$ cat config.mk
export PLATFORM = ihp-sg13g2
export DESIGN_NAME = emmc_traffic_gen
export DESIGN_NICKNAME = d
export VERILOG_FILES = /design/src/rtl/emmc_traffic_gen.sv
export SDC_FILE = /design/constraint.sdc
export NUM_CORES = 1
export LEC_CHECK = 0
export BUFFER_PORTS_ARGS = -buffer_cell sg13g2_buf_2
export CORE_ASPECT_RATIO = 0.75
export CORE_MARGIN = 20
export CORE_UTILIZATION = 50
export CTS_BUF_LIST = sg13g2_buf_8
export DETAILED_ROUTE_END_ITERATION = 8
export PLACE_DENSITY = 0.76
export SLEW_MARGIN = 10
export SYNTH_ARGS = -nofsm -noshare
export SYNTH_HDL_FRONTEND = slang
export SYNTH_SLANG_ARGS = --single-unit
$ cat constraint.sdc
create_clock -name clk_i -period 3.9 [get_ports clk_i]
set_clock_uncertainty 0.1 [all_clocks]
set_input_delay 0.585 -clock clk_i [delete_from_list [all_inputs] [get_ports clk_i]]
set_output_delay 0.585 -clock clk_i [all_outputs]
set_load 0.05 [all_outputs]
$ cat src/rtl/emmc_traffic_gen.sv
// emmc_traffic_gen: pattern traffic generator / checker sitting on top of emmc_sm.
// Each loop writes N = max(blk_cnt,1)*WORDS_PER_BLK words of a pattern, then reads
// them back and compares against an independently regenerated copy of the pattern.
//
// Ports
//   clk_i, rst_i          clock, synchronous active-high reset
//   run_i                 level enable; sampled at start and at read-op boundaries
//   mode_i                pattern: 0 ALT, 1 INC, 2 LFSR (INC if LFSR disabled), 3 INC
//   blk_cnt_i, loops_i    blocks per op, write/read iterations (0 = unlimited)
//   we_o, start_o         command strobes toward emmc_sm (held in CMD states)
//   dat_o                 write data word, advances on each ready_i in WR_DATA
//   blk_cnt_o             latched block count
//   dat_i, dvalid_i       read data from emmc_sm
//   ready_i               command/data accept from emmc_sm
//   busy_o, done_o, pass_o, err_cnt_o, first_err_vld_o, first_err_idx_o, loop_cnt_o
//                         status
//
// Build option: define EMMC_TRAFFIC_GEN_LFSR_EN to include the LFSR generators.
module emmc_traffic_gen #(
    parameter int unsigned DAT_WIDTH     = 8,
    parameter int unsigned WORDS_PER_BLK = 512,
    parameter int unsigned BLK_CNT_W     = 16,
    parameter int unsigned ERR_W         = 16,
    parameter int unsigned SEED          = 'h55,
    parameter int unsigned LFSR_TAPS     = 'hB8
) (
    input  logic                 clk_i,
    input  logic                 rst_i,
    input  logic                 run_i,
    input  logic [1:0]           mode_i,
    input  logic [BLK_CNT_W-1:0] blk_cnt_i,
    input  logic [15:0]          loops_i,
    output logic                 we_o,
    output logic                 start_o,
    output logic [DAT_WIDTH-1:0] dat_o,
    output logic [BLK_CNT_W-1:0] blk_cnt_o,
    input  logic [DAT_WIDTH-1:0] dat_i,
    input  logic                 dvalid_i,
    input  logic                 ready_i,
    output logic                 busy_o,
    output logic                 done_o,
    output logic                 pass_o,
    output logic [ERR_W-1:0]     err_cnt_o,
    output logic                 first_err_vld_o,
    output logic [31:0]          first_err_idx_o,
    output logic [15:0]          loop_cnt_o
);

    localparam int unsigned CNT_W = 32;
    localparam logic [DAT_WIDTH-1:0] SEED_W = DAT_WIDTH'(SEED);
`ifdef EMMC_TRAFFIC_GEN_LFSR_EN
    localparam logic [DAT_WIDTH-1:0] TAPS_W = DAT_WIDTH'(LFSR_TAPS);
`endif

    typedef enum logic [2:0] {
        S_IDLE,
        S_WR_CMD,
        S_WR_DATA,
        S_RD_CMD,
        S_RD_DATA,
        S_DONE
    } state_t;

    state_t                 state_q, state_d;
    logic [CNT_W-1:0]       n_q, n_d;
    logic [CNT_W-1:0]       k_q, k_d;
    logic [15:0]            loop_cnt_q, loop_cnt_d;
    logic [1:0]             mode_q, mode_d;
    logic [BLK_CNT_W-1:0]   blk_cnt_q, blk_cnt_d;
    logic [15:0]            loops_q, loops_d;
    logic [ERR_W-1:0]       err_cnt_q, err_cnt_d;
    logic                   first_err_vld_q, first_err_vld_d;
    logic [31:0]            first_err_idx_q, first_err_idx_d;
    logic [DAT_WIDTH-1:0]   dat_q, dat_d;
    logic                   we_q, we_d;
    logic                   start_q, start_d;
    logic                   busy_q, busy_d;
    logic                   done_q, done_d;
    logic                   pass_q, pass_d;
`ifdef EMMC_TRAFFIC_GEN_LFSR_EN
    logic [DAT_WIDTH-1:0]   wr_lfsr_q, wr_lfsr_d;
    logic [DAT_WIDTH-1:0]   rd_lfsr_q, rd_lfsr_d;
`endif

    logic [BLK_CNT_W-1:0]   blk_eff_c;
    logic [CNT_W-1:0]       last_idx_c;
    logic                   alt_sel_c;
    logic                   lfsr_sel_c;
    logic [DAT_WIDTH-1:0]   rd_exp_c;

    // ALT/INC word for index n of op k; only the parity/low bits of n+k matter
    function automatic logic [DAT_WIDTH-1:0] pat_word(input logic [CNT_W-1:0] n,
                                                      input logic [CNT_W-1:0] k,
                                                      input logic             alt);
        logic [DAT_WIDTH-1:0] s;
        s = DAT_WIDTH'(n) + DAT_WIDTH'(k);
        if (alt) begin
            return s[0] ? ~SEED_W : SEED_W;
        end
        return s;
    endfunction

`ifdef EMMC_TRAFFIC_GEN_LFSR_EN
    // Galois right-shift step
    function automatic logic [DAT_WIDTH-1:0] lfsr_step(input logic [DAT_WIDTH-1:0] s);
        return s[0] ? ((s >> 1) ^ TAPS_W) : (s >> 1);
    endfunction

    // Per-op seed; an all-zero seed would lock the LFSR, so it becomes 1
    function automatic logic [DAT_WIDTH-1:0] lfsr_seed(input logic [CNT_W-1:0] k);
        logic [DAT_WIDTH-1:0] s;
        s = SEED_W ^ DAT_WIDTH'(k);
        return (s == '0) ? DAT_WIDTH'(1) : s;
    endfunction
`endif

    // Words per op: blk_cnt 0 behaves as 1 block
    assign blk_eff_c  = (blk_cnt_q == '0) ? BLK_CNT_W'(1) : blk_cnt_q;
    assign last_idx_c = (CNT_W'(blk_eff_c) * CNT_W'(WORDS_PER_BLK)) - CNT_W'(1);
    assign alt_sel_c  = (mode_q == 2'd0);
`ifdef EMMC_TRAFFIC_GEN_LFSR_EN
    assign lfsr_sel_c = (mode_q == 2'd2);
    assign rd_exp_c   = lfsr_sel_c ? rd_lfsr_q : pat_word(n_q, k_q, alt_sel_c);
`else
    assign lfsr_sel_c = 1'b0;
    assign rd_exp_c   = pat_word(n_q, k_q, alt_sel_c);
`endif

    // Next-state, counters and registered-output decode
    always_comb begin
        state_d         = state_q;
        n_d             = n_q;
        k_d             = k_q;
        loop_cnt_d      = loop_cnt_q;
        mode_d          = mode_q;
        blk_cnt_d       = blk_cnt_q;
        loops_d         = loops_q;
        err_cnt_d       = err_cnt_q;
        first_err_vld_d = first_err_vld_q;
        first_err_idx_d = first_err_idx_q;
        dat_d           = dat_q;
`ifdef EMMC_TRAFFIC_GEN_LFSR_EN
        wr_lfsr_d       = wr_lfsr_q;
        rd_lfsr_d       = rd_lfsr_q;
`endif

        case (state_q)
            S_IDLE: begin
                if (run_i) begin
                    state_d         = S_WR_CMD;
                    mode_d          = mode_i;
                    blk_cnt_d       = blk_cnt_i;
                    loops_d         = loops_i;
                    n_d             = '0;
                    k_d             = '0;
                    loop_cnt_d      = '0;
                    err_cnt_d       = '0;
                    first_err_vld_d = 1'b0;
                    first_err_idx_d = '1;
                end
            end
            S_WR_CMD: begin
                if (ready_i) begin
                    state_d = S_WR_DATA;
                    n_d     = '0;
`ifdef EMMC_TRAFFIC_GEN_LFSR_EN
                    wr_lfsr_d = lfsr_seed(k_q);
`endif
                end
            end
            S_WR_DATA: begin
                if (ready_i) begin
                    if (n_q == last_idx_c) begin
                        state_d = S_RD_CMD;
                        n_d     = '0;
                    end else begin
                        n_d = n_q + CNT_W'(1);
`ifdef EMMC_TRAFFIC_GEN_LFSR_EN
                        wr_lfsr_d = lfsr_step(wr_lfsr_q);
`endif
                    end
                end
            end
            S_RD_CMD: begin
                if (ready_i) begin
                    state_d = S_RD_DATA;
                    n_d     = '0;
`ifdef EMMC_TRAFFIC_GEN_LFSR_EN
                    rd_lfsr_d = lfsr_seed(k_q);
`endif
                end
            end
            S_RD_DATA: begin
                if (dvalid_i) begin
                    if (dat_i != rd_exp_c) begin
                        if (err_cnt_q != '1) begin
                            err_cnt_d = err_cnt_q + ERR_W'(1);
                        end
                        if (!first_err_vld_q) begin
                            first_err_vld_d = 1'b1;
                            first_err_idx_d = n_q;
                        end
                    end
                    if (n_q == last_idx_c) begin
                        n_d        = '0;
                        k_d        = k_q + CNT_W'(1);
                        loop_cnt_d = loop_cnt_q + 16'd1;
                        // run_i is only honoured here, at the end of a read op
                        if (((loops_q != 16'd0) && (loop_cnt_d == loops_q)) || !run_i) begin
                            state_d = S_DONE;
                        end else begin
                            state_d = S_WR_CMD;
                        end
                    end else begin
                        n_d = n_q + CNT_W'(1);
`ifdef EMMC_TRAFFIC_GEN_LFSR_EN
                        rd_lfsr_d = lfsr_step(rd_lfsr_q);
`endif
                    end
                end
            end
            S_DONE: begin
                if (!run_i) begin
                    state_d = S_IDLE;
                end
            end
            default: begin
                state_d = S_IDLE;
            end
        endcase

        // Present word n_d on dat_o whenever WR_DATA is (still) the next state
        if (state_d == S_WR_DATA) begin
`ifdef EMMC_TRAFFIC_GEN_LFSR_EN
            dat_d = lfsr_sel_c ? wr_lfsr_d : pat_word(n_d, k_d, alt_sel_c);
`else
            dat_d = pat_word(n_d, k_d, alt_sel_c);
`endif
        end

        we_d    = (state_d == S_WR_CMD);
        start_d = (state_d == S_WR_CMD) || (state_d == S_RD_CMD);
        busy_d  = (state_d != S_IDLE) && (state_d != S_DONE);
        done_d  = (state_d == S_DONE);
        pass_d  = done_d && (err_cnt_d == '0);
    end

    // State and output registers
    always_ff @(posedge clk_i) begin
        if (rst_i) begin
            state_q         <= S_IDLE;
            n_q             <= '0;
            k_q             <= '0;
            loop_cnt_q      <= '0;
            mode_q          <= '0;
            blk_cnt_q       <= '0;
            loops_q         <= '0;
            err_cnt_q       <= '0;
            first_err_vld_q <= 1'b0;
            first_err_idx_q <= '1;
            dat_q           <= '0;
            we_q            <= 1'b0;
            start_q         <= 1'b0;
            busy_q          <= 1'b0;
            done_q          <= 1'b0;
            pass_q          <= 1'b0;
`ifdef EMMC_TRAFFIC_GEN_LFSR_EN
            wr_lfsr_q       <= SEED_W;
            rd_lfsr_q       <= SEED_W;
`endif
        end else begin
            state_q         <= state_d;
            n_q             <= n_d;
            k_q             <= k_d;
            loop_cnt_q      <= loop_cnt_d;
            mode_q          <= mode_d;
            blk_cnt_q       <= blk_cnt_d;
            loops_q         <= loops_d;
            err_cnt_q       <= err_cnt_d;
            first_err_vld_q <= first_err_vld_d;
            first_err_idx_q <= first_err_idx_d;
            dat_q           <= dat_d;
            we_q            <= we_d;
            start_q         <= start_d;
            busy_q          <= busy_d;
            done_q          <= done_d;
            pass_q          <= pass_d;
`ifdef EMMC_TRAFFIC_GEN_LFSR_EN
            wr_lfsr_q       <= wr_lfsr_d;
            rd_lfsr_q       <= rd_lfsr_d;
`endif
        end
    end

    assign we_o            = we_q;
    assign start_o         = start_q;
    assign dat_o           = dat_q;
    assign blk_cnt_o       = blk_cnt_q;
    assign busy_o          = busy_q;
    assign done_o          = done_q;
    assign pass_o          = pass_q;
    assign err_cnt_o       = err_cnt_q;
    assign first_err_vld_o = first_err_vld_q;
    assign first_err_idx_o = first_err_idx_q;
    assign loop_cnt_o      = loop_cnt_q;

endmodule
==> results of run 1 <==
## final timing paths
check,startpoint,endpoint,slack [ps],cells after the start
setup / recovery,loop_cnt_o[2],pass_o,710,14
hold / removal,dat_o[7],dat_o[7],190,2
setup reg to reg,loop_cnt_o[2],pass_o,710,14
hold reg to reg,dat_o[7],dat_o[7],190,2
## area by class of cell
type	count	area share [%]
Multi-Input combinational cell	970	43.9
Sequential cell	155	35.4
Timing Repair Buffer	223	8.75
Clock buffer	49	5.39
Tie cell	155	5.25
Inverter	46	1.17
Clock inverter	5	0.127
## layer usage
metal,global-route usage [%],vias to the layer above
Metal3,16.0,287
Metal4,0.171,4
Metal1,-,5051
Metal5,0,-
Metal2,24.8,4415
## cell families (layout without fill, tap and decap cells)
| logic type | after synthesis | count (layout) |
|---|---|---|
| AND/OR/NAND/NOR | 608 | 608 |
| AO/OA/AOI/OAI | 287 | 287 |
| buffers and inverters | 176 | 323 |
| flip-flops | 155 | 155 |
| XOR/XNOR | 61 | 61 |
| multiplexers | 14 | 14 |
| other | 1 | 155 |
## registers in the layout (all words and copies together) (netlist names)
name	count
loop_cnt_o	16
pass_o	1
n_q	32
mode_q	2
done_o	1
busy_o	1
we_o	1
k_q	8
loops_q	16
first_err_idx_o	32
state_q	3
first_err_vld_o	1
blk_cnt_o	16
err_cnt_o	16
dat_o	8
start_o	1
## cells in the final DEF (no fill, tap or decap), types with 17 or more instances in the layout
cell / instances
a21o_1: 26
a21oi_1: 117
a221oi_1: 17
a22oi_1: 19
and2_1: 47
buf_1: 82
buf_2: 141
buf_8: 49
dfrbpq_1: 155
inv_1: 51
nand2_1: 150
nand3_1: 40
nand4_1: 36
nor2_1: 137
nor2b_1: 18
nor3_1: 70
nor4_1: 23
o21ai_1: 104
tiehi: 155
xnor2_1: 42
xor2_1: 19
## power by group
part | internal, mW | switching [mW]
sequential | 2.16 | 0.0273
clock | 0.922 | 0.506
combinational | 0.127 | 0.264
## worst min-delay path: stages (launching register included)
cell and delay (ps):
dfrbpq_1 170, nand3_1 40, o21ai_1 40
==> flow_summary_export.csv, run 1 <==
group,metric,value,unit
clock_network,htreeDepth,5,
placement,numPortBuffers,140,
floorplanning,taps,0,
logic_synthesis,syn_avg_cell_area,14.1,um^2
clock_network,cts_resized,0,
clock_network,cts_tree,"done",
logic_synthesis,synth_common_cells,"dfrbpq_1, nand2_1, nor2_1",
sta,timing.hold.ws,189,ps
status,status,"finished with violations",
logic_synthesis,yosysMostFrequentCell,"dfrbpq_1",
logic_synthesis,synthSimpleGateAreaFrac,29.5,%
logic_synthesis,yosys.area_share.xor_xnor,4.81,%
clock_network,hold_buffers,0,
finish,final_cells,1603,
clock_network,numCtsBuffers,49,
logic_synthesis,synth_mux_area_share,1.38,%
logic_synthesis,synth-seq-cells,155,
finish,antenna_cells,0,
sta,timing.final.crit_share,81.9,%
clock_network,clock_sinks,155,
pwr,power_density,187,mW/mm^2
grt,grt.overflow.total,0,
drt,routed_wl,40.8,mm
drt,metal2_length,20.8,mm
sta,slew_viol_final,0,
logic_synthesis,synth_top_area_share,41.3,%
floorplanning,dieArea,0.0539,mm^2
sta,worst_slew_pin_slew,497,ps
job,drv_cap,0,
sta,fin_crit,3190,ps
pwr,total_power,4.00,mW
placement,place_congestion,0.532,
worst_setup_path,critPathCaptureType,"flop",
worst_setup_path,critical_path.most_common_cell,"nor4_1",
floorplanning,ioPinCount,141,
worst_hold_path,hold_class,"reg -> reg",
sta,drv_fanout,1,
finish,drive_above_1_share,12.8,%
drt,vias_per_cell,6.09,
worst_setup_path,arrival,3240,ps
drt,drtIter0Drc,488,
floorplanning,initial_utilization,51.2,%
worst_setup_path,cp_slowest_cell,"nor4_1",
drt,metal3_length,18.3,mm
sta,max-slew-margin-rel,80.2,%
clock_network,post-cts-setup-buffer-count,0,
sta,setup_tns,0,ps
worst_setup_path,cp.required,3950,ps
sta,fmax,313,MHz
logic_synthesis,yosys_warnings,1,
grt,grt_pass1_wl,64.5,mm
clock_network,clk_pin_slew_worst_paths,30,ps
floorplanning,die_x,262,um
sta,layout_setup_ws,707,ps
worst_setup_path,crit_fanout,6,
drt,routedWlPerCell,25.5,um
grt,grt_pass1_vias,9718,
grt,track_usage,9.98,%
finish,fillCellCount,1997,
floorplanning,die_y,206,um
placement,post_dp_cell_area,0.0202,mm^2
clock_network,clock_path_buffers,3,
logic_synthesis,yosysTopAreaCell,"dfrbpq_1",
finish,final_util,59.6,%
drt,wl_metal4,1.62,mm
finish,syn_to_final_growth,16.5,%
finish,multi_input_area,0.00941,mm^2
worst_setup_path,path_delay_family,"simple AND/OR/NAND/NOR gates",
logic_synthesis,synth.area.top_cells,"dfrbpq_1, nand2_1, a21oi_1, nor2_1, o21ai_1",
grt,grt_max_degree,17,
logic_synthesis,yosysSeqAreaShare,41.3,%
finish,design_area,0.0214,mm^2
logic_synthesis,syn_area,0.0184,mm^2
drt,vias,9757,
placement,dp.cells,1549,
logic_synthesis,ys_types,39,
placement,hpwl,32.4,mm
drt,drt_pass1_iterations,4,
pwr,p_leak,999,nW
placement,pre_cts_ws,758,ps
pwr,power.ir.vdd_worst,6070,uV
logic_synthesis,synthCells,1302,
grt,antenna_found_initial,0,
drt,dr.max_layer_used,"Metal5",
worst_setup_path,path_cells,"buf_1 -> nand4_1 -> nor4_1 -> nand4_1 -> nor4_1 -> nand2_1 -> xnor2_1 -> nor4_1 -> or4_1 -> a22oi_1 -> or3_1 -> a221oi_1 -> nand4_1 -> nor4_1",
floorplanning,rows,43,
drt,antenna_left,0,
finish,regArea,0.00759,mm^2
sta,hold_violations,0,
logic_synthesis,synth_comb_area_leader,"simple AND/OR/NAND/NOR gates",
clock_network,clk_latency,310,ps
logic_synthesis,synth_compound_area_share,15.5,%
logic_synthesis,ys.flop_type,"dfrbpq_1",
worst_setup_path,critPathKind,"reg -> reg",
status,violations,"max-fanout violations",
worst_setup_path,cpPeakStageDelay,430,ps
drt,drc,0,
floorplanning,coreArea,0.0360,mm^2
finish,layout.nets,1647,
sta,finalSetupViolations,0,
worst_setup_path,path_buf_inv,1,
clock_network,cts_root_buf,"buf_8",
sta,rsz0062_at_grt,"false",
worst_setup_path,critPathLaunchType,"flop",
Power figures use the tool's default switching activity.
==> inputs of run 2 (changes only) <==
ABC_AREA = 1   (was unset)
PLACE_DENSITY = 0.77   (was 0.76)
clock period = 3.3 ns   (was 3.9 ns; I/O delays follow)
==> run 2 against run 1 <==
Net effect:
- the flow finishes with violations (max-fanout violations, negative setup slack)
- register-to-register slack worse by 840 ps
- sequential share of layout area is 0.24 points lower
- fmax is 7.0% lower
- combinational power grew to 3.1 times the previous value
- synthesized cell count is 4.5% lower
- critical path depth is 28 higher
- setup slack worse by 840 ps
- non-clock buffer count is 113 higher
- hold slack better by 16 ps
- global-route usage hardly changed
- final area is 1.2% higher
- total power is 44% higher
- critical endpoint is now n_q[13]
- largest power group unchanged
==> flow_summary_export.csv, run 2 <==
group,metric,value,unit
status,status,"finished with violations",
status,violations,"max-fanout violations, negative setup slack",
sta,rsz0062_at_grt,"true",
logic_synthesis,ys.flop_type,"dfrbpq_1",
drt,drtIter0Drc,598,
logic_synthesis,syn_area,0.0169,mm^2
worst_setup_path,cp_slowest_cell,"dfrbpq_2",
logic_synthesis,yosysMostFrequentCell,"nand2_1",
worst_setup_path,path_delay_family,"buffers and inverters",
clock_network,numCtsBuffers,49,
sta,fin_crit,3430,ps
worst_setup_path,arrival,3510,ps
sta,slew_viol_final,0,
finish,layout_commonest_cell,"nand2_1",
clock_network,cts_tree,"done",
worst_setup_path,critical_path.most_common_cell,"buf_1",
logic_synthesis,syn_avg_cell_area,13.6,um^2
drt,dr.max_layer_used,"Metal4",
floorplanning,taps,0,
grt,grt_pass1_vias,9309,
sta,drv_fanout,1,
floorplanning,coreArea,0.0329,mm^2
logic_synthesis,yosysTopAreaCell,"dfrbpq_1",
sta,layout_setup_ws,-134,ps
drt,drc,0,
floorplanning,die_x,252,um
grt,antenna_found_initial,0,
worst_setup_path,critPathKind,"reg -> reg",
logic_synthesis,synth_common_cells,"nand2_1, dfrbpq_1, a21oi_1",
job,drv_cap,0,
sta,timing.final.crit_share,104,%
grt,grt_pass1_wl,59.1,mm
sta,hold_violations,0,
floorplanning,dieArea,0.0503,mm^2
pwr,total_power,5.75,mW
worst_setup_path,path_buf_inv,29,
drt,routedWlPerCell,23.1,um
clock_network,clock_sinks,155,
worst_setup_path,critPathCaptureType,"flop",
grt,grt.overflow.total,0,
clock_network,clk_pin_slew_worst_paths,30,ps
drt,drt_pass1_iterations,5,
placement,place_congestion,0.539,
drt,vias_per_cell,5.64,
worst_setup_path,cp.required,3370,ps
logic_synthesis,yosysSeqAreaShare,44.9,%
clock_network,cts_root_buf,"buf_8",
worst_setup_path,crit_fanout,6,
floorplanning,die_y,199,um
clock_network,htreeDepth,5,
logic_synthesis,synthCells,1243,
clock_network,clock_path_buffers,3,
logic_synthesis,synth_top_area_share,44.9,%
logic_synthesis,synth.area.top_cells,"dfrbpq_1, nand2_1, a21oi_1, o21ai_1, nor2_1",
logic_synthesis,ys_types,32,
pwr,p_leak,815,nW
logic_synthesis,yosys_warnings,1,
grt,track_usage,9.95,%
placement,hpwl,30.3,mm
floorplanning,ioPinCount,141,
drt,vias,9753,
pwr,power.ir.vdd_worst,5910,uV
logic_synthesis,synth-seq-cells,155,
finish,final_cell_mix,"nand2_1, buf_1, tiehi",
finish,layout.nets,1773,
sta,max-slew-margin-rel,85.9,%
drt,antenna_left,0,
grt,grt_max_degree,17,
pwr,power_density,265,mW/mm^2
finish,drive_above_1_share,18.4,%
drt,wl_metal4,2.23,mm
sta,finalSetupViolations,6,
sta,fmax,291,MHz
worst_setup_path,cpPeakStageDelay,210,ps
drt,routed_wl,39.9,mm
worst_setup_path,reg2reg_slack,-130,ps
finish,antenna_cells,0,
sta,worst_slew_pin_slew,354,ps
clock_network,clk_latency,310,ps
floorplanning,rows,41,
worst_setup_path,critPathLaunchType,"flop",
finish,syn_to_final_growth,28.1,%
worst_hold_path,hold_class,"reg -> reg",
floorplanning,initial_utilization,51.5,%
drt,metal2_length,20.2,mm
placement,numPortBuffers,140,
drt,metal3_length,17.5,mm
placement,pre_cts_ws,-73.6,ps
-- run 2: where the power goes --
part,total (mW),switching [mW],internal (mW)
combinational,1.22,0.839,0.379
clock,1.68,0.594,1.09
sequential,2.85,0.0834,2.76
total,5.75,1.52,4.23
-- run 2: layout make-up --
| type | instances | area [um^2] |
|---|---|---|
| Clock inverter | 5 | 27.2 |
| Clock buffer | 49 | 1160 |
| Inverter | 140 | 822 |
| Multi-Input combinational cell | 889 | 8210 |
| Timing Repair Buffer | 336 | 2710 |
| Sequential cell | 155 | 7630 |
| Tie cell | 155 | 1120 |
| Fill cell | 1683 | 11200 |
-- run 2: cells by family (layout without fill, tap and decap cells) --
family | Yosys count | count (layout) | synth area share [%]
other cells | 1 | 155 | 0.0429
compound gates | 269 | 269 | 14.8
simple gates | 555 | 555 | 27.1
flops | 155 | 155 | 44.9
xor+xnor | 65 | 65 | 5.58
buf+inv | 198 | 530 | 7.53
-- run 2: what timing repair did --
item                       in CTS  in global routing
gates resized for setup         2                 67
setup endpoints to repair       3                 35
pin swaps                       1                 33
hold buffers                    0                  0
setup buffers                   4                110
-- run 2: path summary, 6_finish.rpt --
kind / cells after the start / startpoint / endpoint
setup / recovery: 42 / n_q[0] / n_q[13]
hold / removal: 2 / dat_o[5] / dat_o[5]
setup reg to reg: 42 / n_q[0] / n_q[13]
hold reg to reg: 2 / dat_o[5] / dat_o[5]
-- run 2: worst min-delay path, cell delays in order (launching register included) --
cell and delay [ps]:
dfrbpq_1 170, nand2_1 40, a21oi_1 50
-- run 2: through the flow --
stage	hold slack (ps)	TNS (ps)	instance area, um^2	instances	utilization [%]
2_1_floorplan	184	0	18000	1397	-
5_1_grt	225	-3550	21700	1729	65.9
3_5_place_dp	196	-77.4	19500	1562	59.2
6_report	206	-409	21700	1729	65.9
4_1_cts	204	-3.97	20700	1620	62.9
3_3_place_gp	197	0	19500	1562	59.2
-- run 2: per-layer routing --
metal / GRT usage, % / vias up
Metal1: - / 4995
Metal2: 24.2 / 4360
Metal3: 16.2 / 398
Metal4: 0.460 / 0
Metal5: 0 / -
==> inputs of run 3 (changes only) <==
CORE_ASPECT_RATIO = unset   (was 0.75)
==> run 3 against run 2 <==
Net effect:
- the run still ends with max-fanout violations, negative setup slack unresolved
- setup slack better by 79 ps
- highest routed layer unchanged
- clock power hardly changed
- utilization is 0.41 points lower
- critical endpoint is now n_q[14]
- final cell count is 2.2% lower
==> flow_summary_export.csv, run 3 (same netlist as run 2, synthesis figures left out) <==
group,metric,value,unit
grt,track_usage,9.58,%
floorplanning,taps,0,
floorplanning,ioPinCount,141,
worst_setup_path,rr_startpoint,"n_q[0]",
placement,hpwl,29.0,mm
sta,rsz0062_at_grt,"true",
pwr,power_density,266,mW/mm^2
floorplanning,dieArea,0.0502,mm^2
worst_setup_path,cp_slowest_cell,"dfrbpq_1",
pwr,power.ir.vdd_worst,5350,uV
worst_setup_path,cpPeakStageDelay,180,ps
clock_network,cts_tree,"done",
sta,max-slew-margin-rel,84.1,%
finish,drive_above_1_share,17.6,%
sta,finalSetupViolations,1,
worst_hold_path,hold_class,"reg -> reg",
sta,timing.hold.ws,205,ps
finish,antenna_cells,0,
status,violations,"max-fanout violations, negative setup slack",
placement,pre_cts_ws,-14.5,ps
placement,numPortBuffers,140,
finish,layout_commonest_cell,"nand2_1",
worst_hold_path,hold_path_depth,2,
clock_network,cts_root_buf,"buf_8",
clock_network,clk_latency,310,ps
finish,design_area,0.0213,mm^2
worst_setup_path,critical_path.most_common_cell,"buf_1",
sta,drv_fanout,1,
sta,hold_violations,0,
placement,post_dp_cell_area,0.0194,mm^2
finish,syn_to_final_growth,26.2,%
worst_hold_path,worstHoldStart,"dat_o[6]",
worst_setup_path,cp.required,3380,ps
worst_setup_path,r2r_end,"n_q[14]",
worst_setup_path,critPathKind,"reg -> reg",
drt,vias,9274,
sta,worst_slew_pin_slew,398,ps
clock_network,htreeDepth,5,
finish,fillCellCount,1732,
sta,fmax,298,MHz
floorplanning,initial_utilization,51.9,%
placement,dp.cells,1559,
floorplanning,die_x,224,um
grt,grt_pass1_vias,8964,
drt,drt_pass1_iterations,5,
worst_setup_path,critPathCaptureType,"flop",
worst_setup_path,r2r_cells,43,
clock_network,hold_buffers,0,
worst_setup_path,critPathLaunchType,"flop",
placement,place_congestion,0.546,
worst_setup_path,path_buf_inv,29,
grt,grt_max_degree,17,
finish,final_cells,1691,
sta,slew_viol_final,0,
clock_network,clk_pin_slew_worst_paths,20,ps
finish,final_cell_mix,"nand2_1, tiehi, buf_1",
clock_network,clock_path_buffers,3,
floorplanning,die_y,224,um
pwr,total_power,5.68,mW
status,status,"finished with violations",
grt,antenna_found_initial,0,
floorplanning,coreArea,0.0326,mm^2
floorplanning,rows,47,
sta,layout_setup_ws,-55.1,ps
drt,antenna_left,0,
finish,layout.nets,1735,
worst_setup_path,arrival,3430,ps
clock_network,clock_sinks,155,
drt,routed_wl,37.5,mm
sta,timing.final.crit_share,102,%
drt,drtIter0Drc,550,
grt,grt_pass1_wl,57.6,mm
worst_setup_path,crit_fanout,3,
drt,routedWlPerCell,22.2,um
sta,fin_crit,3360,ps
clock_network,numCtsBuffers,49,
worst_hold_path,whs_endpoint,"dat_o[6]",
grt,grt.overflow.total,0,
drt,drc,0,
pwr,p_leak,803,nW
job,drv_cap,0,
worst_setup_path,reg2reg_slack,-60,ps
worst_setup_path,path_delay_family,"buffers and inverters",
drt,vias_per_cell,5.48,
## run 3: area by class of cell
class	count	area, um^2	share of cell area, %
inverter	140	815	3.82
tie	155	1120	5.27
clock inverter	5	27.2	0.127
clock buffer	49	1160	5.41
multi-input combinational	889	8160	38.2
sequential	155	7620	35.7
timing repair buffer	298	2440	11.4
## run 3: worst reg2reg max path, delay by kind of cell, from the launching register on
| family | cells | stage delay (ps) |
|---|---|---|
| DFF | 1 | 180 |
| buffers and inverters | 29 | 1860 |
| and+or+nand+nor | 13 | 1020 |
| AOI/OAI and AO/OA | 1 | 70 |
## run 3: worst max path at each step
| stage | startpoint | slack (ps) | end | cells after the start |
|---|---|---|---|---|
| floorplan | loop_cnt_o[0] | 290 | pass_o | 27 |
| global placement | blk_cnt_o[4] | 110 | dat_o[7] | 34 |
| detailed placement | blk_cnt_o[15] | -10 | dat_o[7] | 34 |
| CTS | blk_cnt_o[15] | 5 | dat_o[7] | 34 |
| global route | n_q[0] | -320 | n_q[14] | 43 |
| finish | n_q[0] | -60 | n_q[14] | 43 |
## run 3: power by group
part | internal (mW) | switching [mW]
registers | 2.76 | 0.0822
logic | 0.354 | 0.806
clock network | 1.09 | 0.582
total | 4.21 | 1.47
## run 3: layer usage
metal | global-route usage [%] | routed length, um
Metal4 | 0.347 | 1630
Metal2 | 24.1 | 19700
Metal3 | 14.9 | 16100
Metal5 | 0 | 0
## run 3: per-stage QoR
step,utilization [%],setup TNS (ps)
global placement,59.7,0
floorplan,-,0
detailed placement,59.7,-14.5
CTS,63.3,0
finish,65.5,-55.1
global route,65.5,-1860
## run 3: repair_timing
item,CTS,global route
resized for setup,1,42
endpoints found under the setup margin,1,46
cloned,0,0
pin swaps,0,29
setup buffers,0,78
